File: config.mk
export PLATFORM = asap7
export DESIGN_NAME = mastermind_guess_engine
export DESIGN_NICKNAME = d
export VERILOG_FILES = /design/src/rtl/mastermind_guess_engine.sv
export SDC_FILE = /design/constraint.sdc
export NUM_CORES = 1
export LEC_CHECK = 0
export BUFFER_PORTS_ARGS = -buffer_cell BUFx4_ASAP7_75t_R
export CORE_UTILIZATION = 45
export CORNER = WC
export CTS_CLUSTER_SIZE = 30
export DETAILED_ROUTE_END_ITERATION = 6
export GPL_ROUTABILITY_DRIVEN = 0
export MAX_ROUTING_LAYER = M5
export PLACE_DENSITY = 0.65
export SETUP_SLACK_MARGIN = 5.0
export SYNTH_ARGS = -nofsm -noshare
export SYNTH_HDL_FRONTEND = slang
export SYNTH_SLANG_ARGS = --single-unit
export TNS_END_PERCENT = 20
File: constraint.sdc
# times in ps, capacitances in fF
create_clock -name CLOCK_50 -period 1950 [get_ports CLOCK_50]
set_input_delay 195 -clock CLOCK_50 [delete_from_list [all_inputs] [get_ports CLOCK_50]]
set_output_delay 195 -clock CLOCK_50 [all_outputs]
set_load 0.5 [all_outputs]
File: src/rtl/mastermind_guess_engine.sv
// Mastermind guess engine: switch/pushbutton guess entry plus a sequential black/white peg scorer.
// Build option: define DUP_CHECK_EN to reject guesses that repeat a colour (dup_err instead of a score).
module mastermind_guess_engine #(
  parameter int NUM_DIGITS = 4,
  parameter int COLOR_W    = 3,
  parameter int MAX_TURNS  = 10,
  localparam int CUR_W  = ($clog2(NUM_DIGITS) > 1) ? $clog2(NUM_DIGITS) : 1,
  localparam int CNT_W  = $clog2(NUM_DIGITS + 1),
  localparam int TURN_W = $clog2(MAX_TURNS + 1)
) (
  input  logic                          CLOCK_50,
  input  logic                          RESET,
  input  logic                          key_next_n,
  input  logic                          key_submit_n,
  input  logic [COLOR_W-1:0]            sw_value,
  input  logic [NUM_DIGITS*COLOR_W-1:0] secret,
  output logic [NUM_DIGITS*COLOR_W-1:0] guess,
  output logic [CUR_W-1:0]              cursor,
  output logic                          busy,
  output logic                          score_valid,
  output logic [CNT_W-1:0]              black,
  output logic [CNT_W-1:0]              white,
  output logic [TURN_W-1:0]             turn,
  output logic                          win,
  output logic                          game_over,
  output logic                          dup_err
);

  localparam int NCOL = 1 << COLOR_W;

  typedef enum logic [1:0] {IDLE, SCAN, TALLY, DONE} state_t;
  state_t state_q, state_d;

  logic [2:0]         next_sh, sub_sh;
  logic               next_press, sub_press, accept, submit_go, next_go;
  logic [COLOR_W-1:0] gd [NUM_DIGITS];
  logic [COLOR_W-1:0] sd [NUM_DIGITS];
  logic [CNT_W-1:0]   hist_g [NCOL];
  logic [CNT_W-1:0]   hist_s [NCOL];
  logic [CUR_W-1:0]   k_q;
  logic [COLOR_W-1:0] c_q;
  logic [COLOR_W-1:0] g_k, s_k;
  logic [CNT_W-1:0]   black_acc, match_q, match_total;
  logic [TURN_W-1:0]  turn_inc;
  logic               last_scan, last_tally, dup_q;

  function automatic logic [CNT_W-1:0] min_cnt(input logic [CNT_W-1:0] a, input logic [CNT_W-1:0] b);
    return (a < b) ? a : b;
  endfunction

  // Key synchronisers: [0],[1] two-flop sync, [2] delay; released state is all ones
  always_ff @(posedge CLOCK_50) begin
    if (RESET) begin
      next_sh <= 3'b111;
      sub_sh  <= 3'b111;
    end else begin
      next_sh <= {next_sh[1:0], key_next_n};
      sub_sh  <= {sub_sh[1:0], key_submit_n};
    end
  end

  assign next_press  = next_sh[2] & ~next_sh[1];
  assign sub_press   = sub_sh[2] & ~sub_sh[1];
  assign accept      = (state_q == IDLE) && !game_over;
  assign submit_go   = accept && sub_press;
  assign next_go     = accept && next_press && !sub_press;
  assign g_k         = gd[k_q];
  assign s_k         = sd[k_q];
  assign last_scan   = (k_q == CUR_W'(NUM_DIGITS - 1));
  assign last_tally  = (state_q == TALLY) && (c_q == '1);
  assign match_total = match_q + min_cnt(hist_g[c_q], hist_s[c_q]);
  assign turn_inc    = turn + TURN_W'(1);
  assign busy        = (state_q != IDLE);

  // Pack the digit registers onto the guess bus, digit 0 in the low bits
  always_comb begin
    guess = '0;
    for (int i = 0; i < NUM_DIGITS; i++) guess[i*COLOR_W +: COLOR_W] = gd[i];
  end

  // State register
  always_ff @(posedge CLOCK_50) begin
    if (RESET) state_q <= IDLE;
    else       state_q <= state_d;
  end

  // Next-state logic: IDLE -> SCAN (N cycles) -> TALLY (2**COLOR_W cycles) -> DONE -> IDLE
  always_comb begin
    state_d = state_q;
    case (state_q)
      IDLE:    if (submit_go) state_d = SCAN;
      SCAN:    if (last_scan) state_d = TALLY;
      TALLY:   if (c_q == '1) state_d = DONE;
      DONE:    state_d = IDLE;
      default: state_d = IDLE;
    endcase
  end

  // Secret snapshot taken on submit; pure data, no reset needed
  always_ff @(posedge CLOCK_50) begin
    if (submit_go)
      for (int i = 0; i < NUM_DIGITS; i++) sd[i] <= secret[i*COLOR_W +: COLOR_W];
  end

  // Guess entry, scan/tally accumulation and registered score outputs
  always_ff @(posedge CLOCK_50) begin
    if (RESET) begin
      for (int i = 0; i < NUM_DIGITS; i++) gd[i] <= '0;
      for (int c = 0; c < NCOL; c++) begin
        hist_g[c] <= '0;
        hist_s[c] <= '0;
      end
      cursor      <= '0;
      k_q         <= '0;
      c_q         <= '0;
      black_acc   <= '0;
      match_q     <= '0;
      score_valid <= 1'b0;
      black       <= '0;
      white       <= '0;
      turn        <= '0;
      win         <= 1'b0;
      game_over   <= 1'b0;
    end else begin
      score_valid <= 1'b0;
      case (state_q)
        IDLE: begin
          if (accept) gd[cursor] <= sw_value;
          if (submit_go) begin
            k_q       <= '0;
            black_acc <= '0;
          end else if (next_go) begin
            cursor <= (cursor == CUR_W'(NUM_DIGITS - 1)) ? '0 : cursor + CUR_W'(1);
          end
        end
        SCAN: begin
          black_acc   <= black_acc + CNT_W'(g_k == s_k);
          hist_g[g_k] <= hist_g[g_k] + CNT_W'(1);
          hist_s[s_k] <= hist_s[s_k] + CNT_W'(1);
          k_q         <= k_q + CUR_W'(1);
          c_q         <= '0;
          match_q     <= '0;
        end
        TALLY: begin
          match_q <= match_total;
          c_q     <= c_q + COLOR_W'(1);
          if (last_tally && !dup_q) begin
            black       <= black_acc;
            white       <= match_total - black_acc;
            score_valid <= 1'b1;
            turn        <= turn_inc;
            win         <= (black_acc == CNT_W'(NUM_DIGITS));
            game_over   <= (black_acc == CNT_W'(NUM_DIGITS)) || (turn_inc == TURN_W'(MAX_TURNS));
          end
        end
        DONE: begin
          cursor <= '0;
          for (int c = 0; c < NCOL; c++) begin
            hist_g[c] <= '0;
            hist_s[c] <= '0;
          end
        end
        default: ;
      endcase
    end
  end

`ifdef DUP_CHECK_EN
  // Flag a guess colour seen earlier in the scan; report it in place of a score
  always_ff @(posedge CLOCK_50) begin
    if (RESET) begin
      dup_q   <= 1'b0;
      dup_err <= 1'b0;
    end else begin
      dup_err <= 1'b0;
      if (submit_go) dup_q <= 1'b0;
      else if ((state_q == SCAN) && (hist_g[g_k] != '0)) dup_q <= 1'b1;
      if (last_tally && dup_q) dup_err <= 1'b1;
    end
  end
`else
  assign dup_q   = 1'b0;
  assign dup_err = 1'b0;
`endif

endmodule

==> run_results.csv, run 1 <==
group,metric,value,unit
outcome,outcome,"completed",
synth,postSynthCellCount,760,
sta,drv_slew,0,
pwr,p_seq_share,51.6,%
pwr,p_leak,1390,nW
synth,ys_ff_latch,111,
synth,ys_seq_area_share,34.9,%
drt,antenna_left,0,
die,io_pins,48,
synth,netlist_area,92.9,um^2
grt,grt_overflow,0,
die,core,201,um^2
clock_network,cts_hold_buf,0,
pwr,power-per-cell-area,1130,mW/mm^2
drt,wirelength,1830,um
sta,fin_worst_skew,10.7,ps
worst_setup_path,path_depth,13,
sta,fin_crit_sh,54.4,%
worst_setup_path,worstSetupPathType,"flip-flop to flip-flop",
drt,wl_per_cell,2.08,um
sta,relSlewSlack,21.3,%
worst_setup_path,crit_buf_inv,1,
place,portBuffers,46,
synth,synth_cell_types,39,
clock_network,cts_tree,"done",
worst_setup_path,end_kind,"flip-flop",
clock_network,cts_buffer_depth,2,
pwr,p_switching,34.4,uW
drt,wl_m3,897,um
drt,wl_m2,759,um
pwr,clockPowerShare,27.5,%
grt,grt_pass1_vias,6065,
clock_network,clkSlewWorstSetupHoldPaths,58,ps
clock_network,clock-root-buffer,"BUFx4",
worst_setup_path,path_common_cell,"OA211x2",
die,rows,52,
job,maxCapViolCount,0,
sta,hold_viol,0,
final_layout,insertedDiodeCount,0,
synth,ys_top_cells_by_count,"DFFHQNx1, INVx1, OR3x1, NAND2x1, AO21x1",
clock_network,h-tree-depth,3,
die,dieArea,268,um^2
sta,whs,68.7,ps
sta,layout_min_cycle_time,1061,ps
sta,setup_viol,0,
pwr,p_comb_share,20.9,%
drt,wl_m4,127,um
synth,yosysWarnings,1,
worst_setup_path,crit_chain,"BUFx2, NAND2x1, OA211x2, OR3x1, OA211x2, OA211x2, OR4x1, NAND2x1, FAx1, FAx1, XNOR2x2, XNOR2x2, OA211x2",
worst_setup_path,critPathTopFamily,"simple AND/OR/NAND/NOR gates",
worst_setup_path,worst_path_max_delay_cell,"FAx1",
drt,vias,6437,
worst_hold_path,min_path_type,"flip-flop to flip-flop",
worst_setup_path,r2r_cells,13,
pwr,power.internal,76.5,uW
synth,avgSynthCellArea,0.122,um^2
pwr,total_power,112,uW
synth,synthFlopType,"DFFHQNx1",
synth,synth_top_cell_by_area,"DFFHQNx1",
place,hpwl,1370,um
synth,synth_top_area_share,34.9,%
sta,worst_pin_slew,252,ps
grt,grt_max_degree,38,
worst_setup_path,arrival,1143,ps
die,initial_core_util,46.2,%
worst_setup_path,cp_max_fo,37,
sta,rsz0062_at_grt,"false",
drt,viasPerCell,7.31,
worst_hold_path,whs_path_depth,1,
drt,drcViolationCount,0,
sta,final.setup.tns,0,ps
worst_setup_path,cp-start-kind,"flip-flop",
final_layout,fin_nets,792,
die,dieWidth,16.4,um
pwr,swShare,30.7,%
final_layout,area_growth,6.81,%
pwr,peakVddDrop,529,uV
worst_setup_path,cpPeakStageDelay,143,ps
final_layout,drive_gt1_share,26.9,%
synth,syn_nets,781,
sta,fmax,943,MHz
synth,synthArstFlopShare,0,%
clock_network,cts.repair.resized,0,
grt,grtUsageTotal,10.9,%
drt,dr.pass1.iters,4,
synth,synthTopCellsByArea,"DFFHQNx1, OR3x1, OAI21x1, OA211x2, NAND2x1",
grt,grt_pass1_wl,2940,um
clock_network,cts_buffers,9,
clock_network,cts_setup_buffers,0,
drt,drt_iter0_drc,195,
clock_network,cts_sinks,111,
worst_setup_path,critPathRequiredTime,2032,ps
clock_network,clk_latency,104,ps
die,die_h,16.4,um
[power by group through the flow]
stage / Clock [mW] / Combinational [mW] / Sequential [mW]
after detailed placement: 0 / 0.0233 / 0.0602
final: 0.0309 / 0.0235 / 0.0579
after floorplan: 0 / 0.0203 / 0.0597
after global routing: 0.0328 / 0.0244 / 0.0581
after global placement: 0 / 0.0231 / 0.0602
after CTS: 0.0313 / 0.0233 / 0.0579
[per-layer routing]
metal,track usage (%),up-vias,part of all wire (%)
M6,-,0,0
M4,1.64,38,7.0
M5,2.01,0,2.3
M3,16.7,318,49
M7,-,-,0
M2,20.2,3491,42
M1,-,2590,-
[final cells by class]
| cell class | count | area (um^2) |
|---|---|---|
| sequential | 111 | 32.4 |
| tie | 1 | 0.0437 |
| clock buffer | 10 | 1.12 |
| multi-input combinational | 485 | 51.1 |
| fill | 993 | 102 |
| inverter | 113 | 5.00 |
| timing repair buffer | 50 | 4.99 |
| clock inverter | 6 | 1.53 |
| tap | 104 | 3.03 |
[final timing paths]
path,end,slack (ps),startpoint
hold / removal,sub_sh[1],69,sub_sh[0]
hold reg to reg,sub_sh[1],69,sub_sh[0]
setup / recovery,white[2],889,flip-flop
setup reg to reg,white[2],889,flip-flop
[metrics by stage]
step	worst slack (ps)	area (um^2)	instances	util, %
floorplan	1088	92.9	760	-
global placement	913	96.5	864	48.0
detailed placement	899	96.5	864	48.0
CTS	893	99.2	880	49.4
global route	858	99.2	880	49.4
finish	889	99.2	880	49.4
[flip-flops by register name, indices dropped and copies added (netlist names), 2 cells and up, named ones only]
name and count:
turn 4, black 3, sub_sh 3, hist_s 24
match_q 3, next_sh 3, k_q 2, state_q 2
sd 12, black_acc 3, c_q 3, white 3
hist_g 24, cursor 2, gd 12
[cells by family (layout without fill, tap and decap cells)]
logic type      Yosys count  after routing  synth area share [%]
fa+ha+maj                 2              2                 0.440
simple gates            251            251                  24.0
buf+inv                 163            179                  10.1
xor+xnor                 16             16                  2.81
other cells               1              1                0.0471
compound gates          216            216                  27.7
flops                   111            111                  34.9
[cells in the final DEF (no fill, tap or decap), types with 3 or more instances in the layout]
cell type,Yosys,final
AO21x1,54,54
AO33x2,4,4
OA21x2,19,19
XNOR2x2,9,9
AOI21x1,4,4
OR4x1,8,8
DFFHQNx1,111,110
OR2x2,11,11
OR3x1,81,81
AO32x1,4,4
XNOR2x1,3,3
XOR2x2,4,4
NOR2x1,25,25
AND3x1,32,32
OAI21x1,50,50
AO211x2,9,9
INVx1,111,111
OA211x2,48,48
AOI211x1,16,16
NAND2x1,56,56
BUFx2,39,4
AND2x2,32,32
BUFx4,0,55
(Power assumes the default switching activity.)
==> run 2, diff against run 1 <==
Clock period 1950 ps to 1020 ps, I/O delays scaled along.
==> run_results.csv, run 2 (synthesis results as in run 1) <==
group,metric,value,unit
outcome,outcome,"completed",
clock_network,cts_buffer_depth,2,
final_layout,fillers,1050,
drt,drcViolationCount,0,
drt,viasPerCell,7.27,
grt,m4_usage,2.47,%
clock_network,clkSlewWorstSetupHoldPaths,55,ps
clock_network,cts_tree,"done",
sta,final.setup.tns,0,ps
worst_hold_path,holdPathEnd,"sd[0][1]",
drt,wirelength,1810,um
sta,rsz0062_at_grt,"false",
grt,grt_util_m3,16.8,%
pwr,power-per-cell-area,2120,mW/mm^2
final_layout,final_cell_mix,"INVx1, DFFHQNx1, OR3x1",
clock_network,cts_hold_buf,0,
sta,worst_pin_slew,271,ps
die,die_h,16.4,um
final_layout,regArea,32.4,um^2
clock_network,clock-root-buffer,"BUFx4",
drt,drt_iter0_drc,153,
grt,grt_pass1_vias,6040,
worst_setup_path,cp_max_fo,13,
final_layout,fin_nets,794,
grt,grtUsageTotal,10.9,%
pwr,p_leak,1390,nW
final_layout,final_common_cell,"INVx1",
die,io_pins,48,
clock_network,cts_sinks,111,
worst_setup_path,end_kind,"flip-flop",
job,maxCapViolCount,0,
grt,use_m2,19.7,%
worst_setup_path,arrival,1046,ps
die,initial_core_util,46.2,%
sta,setup_viol,0,
worst_setup_path,rrSetupSlack,56,ps
sta,fin_crit_sh,94.5,%
final_layout,fin_cells,882,
clock_network,cts_setup_buffers,0,
grt,grt_max_degree,36,
final_layout,drive_gt1_share,27.1,%
die,core,201,um^2
worst_setup_path,cpPeakStageDelay,141,ps
worst_hold_path,min_from,"secret[1]",
place,portBuffers,46,
drt,antenna_left,0,
sta,hold_viol,0,
drt,dr.pass1.iters,4,
final_layout,reg_top3,"hist_g: 24 flops, hist_s: 24 flops",
clock_network,clk_latency,105,ps
worst_setup_path,crit_buf_inv,1,
worst_setup_path,path_common_cell,"OA211x2",
die,dieWidth,16.4,um
place,place_inst,866,
sta,whs,33.1,ps
drt,wl_per_cell,2.05,um
die,rows,52,
grt,grt_pass1_wl,2920,um
pwr,peakVddDrop,858,uV
clock_network,cts_buffers,9,
sta,layout_min_cycle_time,964,ps
worst_setup_path,cp-start-kind,"flip-flop",
worst_setup_path,critPathRequiredTime,1102,ps
sta,drv_slew,0,
worst_setup_path,reg2reg_to,"white[2]",
drt,vias,6408,
grt,grt_most_used_layer,"M2",
clock_network,h-tree-depth,3,
final_layout,insertedDiodeCount,0,
worst_hold_path,min_path_type,"input port to flip-flop",
sta,fmax,1040,MHz
worst_setup_path,worstSetupPathType,"flip-flop to flip-flop",
sta,relSlewSlack,15.3,%
worst_setup_path,worst_path_max_delay_cell,"FAx1",
grt,grt_overflow,0,
clock_network,cts.repair.resized,0,
place,hpwl,1370,um
worst_setup_path,r2r_cells,13,
worst_hold_path,whs_path_depth,2,
final_layout,multi_input_area,51.1,um^2
worst_setup_path,critPathTopFamily,"simple AND/OR/NAND/NOR gates",
sta,fin_worst_skew,11.2,ps
worst_setup_path,crit_chain,"BUFx6f, NAND2x1, OA211x2, OR3x1, OA211x2, OA211x2, OR4x1, NAND2x1, FAx1, FAx1, XNOR2x2, XNOR2x2, OA211x2",
final_layout,area_growth,7.63,%
die,dieArea,268,um^2
run 2: power by group:
group / total, mW / internal, mW / switching, mW
sequential: 0.110 / 0.106 / 0.00369
clock: 0.0574 / 0.0180 / 0.0394
combinational: 0.0439 / 0.0194 / 0.0234
run 2: worst reg2reg max path, stage by stage, from the launching register on:
cell and delay [ps]:
DFFHQNx2 140, BUFx6f 57, NAND2x1 16, OA211x2 56, OR3x1 56, OA211x2 59, OA211x2 54, OR4x1 97
NAND2x1 50, FAx1 141, FAx1 71, XNOR2x2 68, XNOR2x2 43, OA211x2 36
run 2: through the flow:
step	total power [mW]	cell area, um^2	setup WS [ps]	util (%)
after floorplan	0.152	92.9	158	-
after global placement	0.158	96.8	81.4	48.2
after detailed placement	0.158	96.8	65.9	48.2
after CTS	0.213	99.9	56.4	49.7
after global routing	0.218	99.9	21.0	49.7
final	0.212	99.9	55.7	49.7
run 2: final cells by class:
| cell class | instances | share of cell area [%] |
|---|---|---|
| tap | 104 | 3.03 |
| sequential | 111 | 32.4 |
| inverter | 113 | 5.00 |
| timing repair buffer | 52 | 5.28 |
| clock inverter | 7 | 2.20 |
| multi-input combinational | 485 | 51.1 |
| clock buffer | 9 | 0.919 |
| tie | 1 | 0.0438 |
run 2: how the worst max path moves through the flow:
stage                     startpoint        to  cells after the start
after global placement     flip-flop  white[2]                     13
after CTS                  flip-flop  white[2]                     13
after floorplan            flip-flop  white[2]                     14
after detailed placement   flip-flop  white[2]                     13
after global routing       flip-flop  white[2]                     13
final                      flip-flop  white[2]                     13
run 2: metal layers:
layer,part of all wire [%],vias to the layer above,routed length (um)
M1,-,2595,-
M2,41,3467,744
M3,49,312,883
M4,7.6,34,137
M5,2.2,0,39
M6,0,0,0
M7,0,-,0
==> run 3, diff against run 2 <==
Settings changed: BUFFER_PORTS_ARGS -buffer_cell BUFx4_ASAP7_75t_R to not set, DONT_BUFFER_PORTS set to 1, PLACE_DENSITY 0.65 to 0.63.
==> run_results.csv, run 3 (synthesis results as in run 1) <==
group,metric,value,unit
sta,whs,16.1,ps
clock_network,cts_tree,"done",
clock_network,cts_setup_buffers,0,
sta,relSlewSlack,20.5,%
grt,grtUsageTotal,11.0,%
grt,grt_overflow,0,
die,rows,52,
drt,wl_m4,148,um
clock_network,h-tree-depth,3,
sta,rsz0062_at_grt,"false",
worst_setup_path,worstSetupPathType,"flip-flop to flip-flop",
die,initial_core_util,46.2,%
drt,viasPerCell,7.52,
sta,fin_crit_sh,94.8,%
worst_setup_path,worst_path_max_delay_cell,"DFFHQNx2",
clock_network,clock-root-buffer,"BUFx4",
drt,highest_layer,"M5",
drt,wirelength,1860,um
worst_setup_path,arrival,1046,ps
outcome,outcome,"completed",
die,io_pins,48,
drt,vias,6460,
drt,drcViolationCount,0,
place,hpwl,1400,um
sta,fin_worst_skew,9.45,ps
final_layout,reg_top3,"hist_g: 24 flops, hist_s: 24 flops",
worst_setup_path,end_kind,"flip-flop",
clock_network,cts_buffer_depth,2,
worst_setup_path,cpPeakStageDelay,184,ps
drt,drt_iter0_drc,223,
worst_setup_path,critPathTopFamily,"adder cells",
grt,grt_max_degree,36,
grt,grt_pass1_vias,5984,
sta,fmax,1030,MHz
job,maxCapViolCount,0,
worst_setup_path,path_common_cell,"OA211x2",
place,place_inst,822,
pwr,power-per-cell-area,2200,mW/mm^2
die,die_h,16.4,um
final_layout,fin_area,96.4,um^2
final_layout,fillers,1021,
drt,wl_m2,767,um
sta,drv_slew,0,
drt,dr.pass1.iters,4,
final_layout,fin_nets,771,
grt,grt_pass1_wl,2950,um
place,portBuffers,0,
sta,hold_viol,0,
clock_network,cts_buffers,9,
sta,setup_viol,0,
sta,final.setup.tns,0,ps
final_layout,insertedDiodeCount,0,
die,dieArea,268,um^2
worst_setup_path,critPathRequiredTime,1099,ps
drt,wl_m3,900,um
pwr,p_leak,1280,nW
final_layout,regArea,32.4,um^2
pwr,peakVddDrop,714,uV
drt,antenna_left,0,
final_layout,final_cell_mix,"INVx1, DFFHQNx1, OR3x1",
sta,layout_min_cycle_time,967,ps
die,core,201,um^2
worst_hold_path,min_path_type,"input port to flip-flop",
final_layout,area_growth,3.77,%
sta,worst_pin_slew,254,ps
die,dieWidth,16.4,um
final_layout,multi_input_area,51.1,um^2
drt,wl_per_cell,2.16,um
worst_setup_path,cp-start-kind,"flip-flop",
worst_setup_path,cp_max_fo,32,
final_layout,drive_gt1_share,24.9,%
worst_setup_path,crit_chain,"BUFx3, NAND2x1, OA211x2, OR3x1, AND2x2, OA211x2, OR4x1, NAND2x1, FAx1, FAx1, XNOR2x2, XNOR2x2, OA211x2",
clock_network,clkSlewWorstSetupHoldPaths,52,ps
worst_setup_path,crit_buf_inv,1,
final_layout,final_common_cell,"INVx1",
clock_network,cts_sinks,111,
clock_network,clk_latency,103,ps
place,place_area,92.2,um^2
final_layout,fin_cells,859,
run 3: repair_timing:
item,in CTS,in global routing
hold endpoints to repair,26,6
hold buffers,18,3
resized for setup,0,0
run 3: cell type report:
type	count	share of cell area (%)
repair buffers	29	2.22
flip-flops and latches	111	33.6
multi-input cells	485	53.0
clock inverters	6	1.60
inverters	113	5.19
tie cells	1	0.0454
clock buffers	10	1.17
well taps	104	3.15
run 3: final timing paths:
check / from / end / slack, ps / depth (start not counted)
hold reg to reg: sub_sh[0] / sub_sh[1] / 69 / 1
hold / removal: sw_value[0] / gd[3][0] / 16 / 1
setup reg to reg: flip-flop / white[2] / 53 / 13
setup / recovery: flip-flop / white[2] / 53 / 13
run 3: per-layer routing:
layer  track usage (%)  vias to the layer above
M1                   -                     2550
M4                1.96                       41
M6                   -                        0
M7                   -                        -
M3                16.9                      336
M5                1.87                        0
M2                20.3                     3533
run 3: stage by stage:
stage	power, mW	utilization [%]	setup slack [ps]
after floorplan	0.152	-	158
after global placement	0.155	45.9	78.2
after detailed placement	0.156	45.9	65.2
after CTS	0.213	47.9	56.6
after global routing	0.218	48.0	25.6
final	0.212	48.0	53.4
run 3: report_power, final:
group	leakage [nW]	switching (mW)	internal [mW]
Clock	34.4	0.0389	0.0205
Sequential	291	0.00373	0.106
Combinational	954	0.0233	0.0181
Total	1280	0.0660	0.145
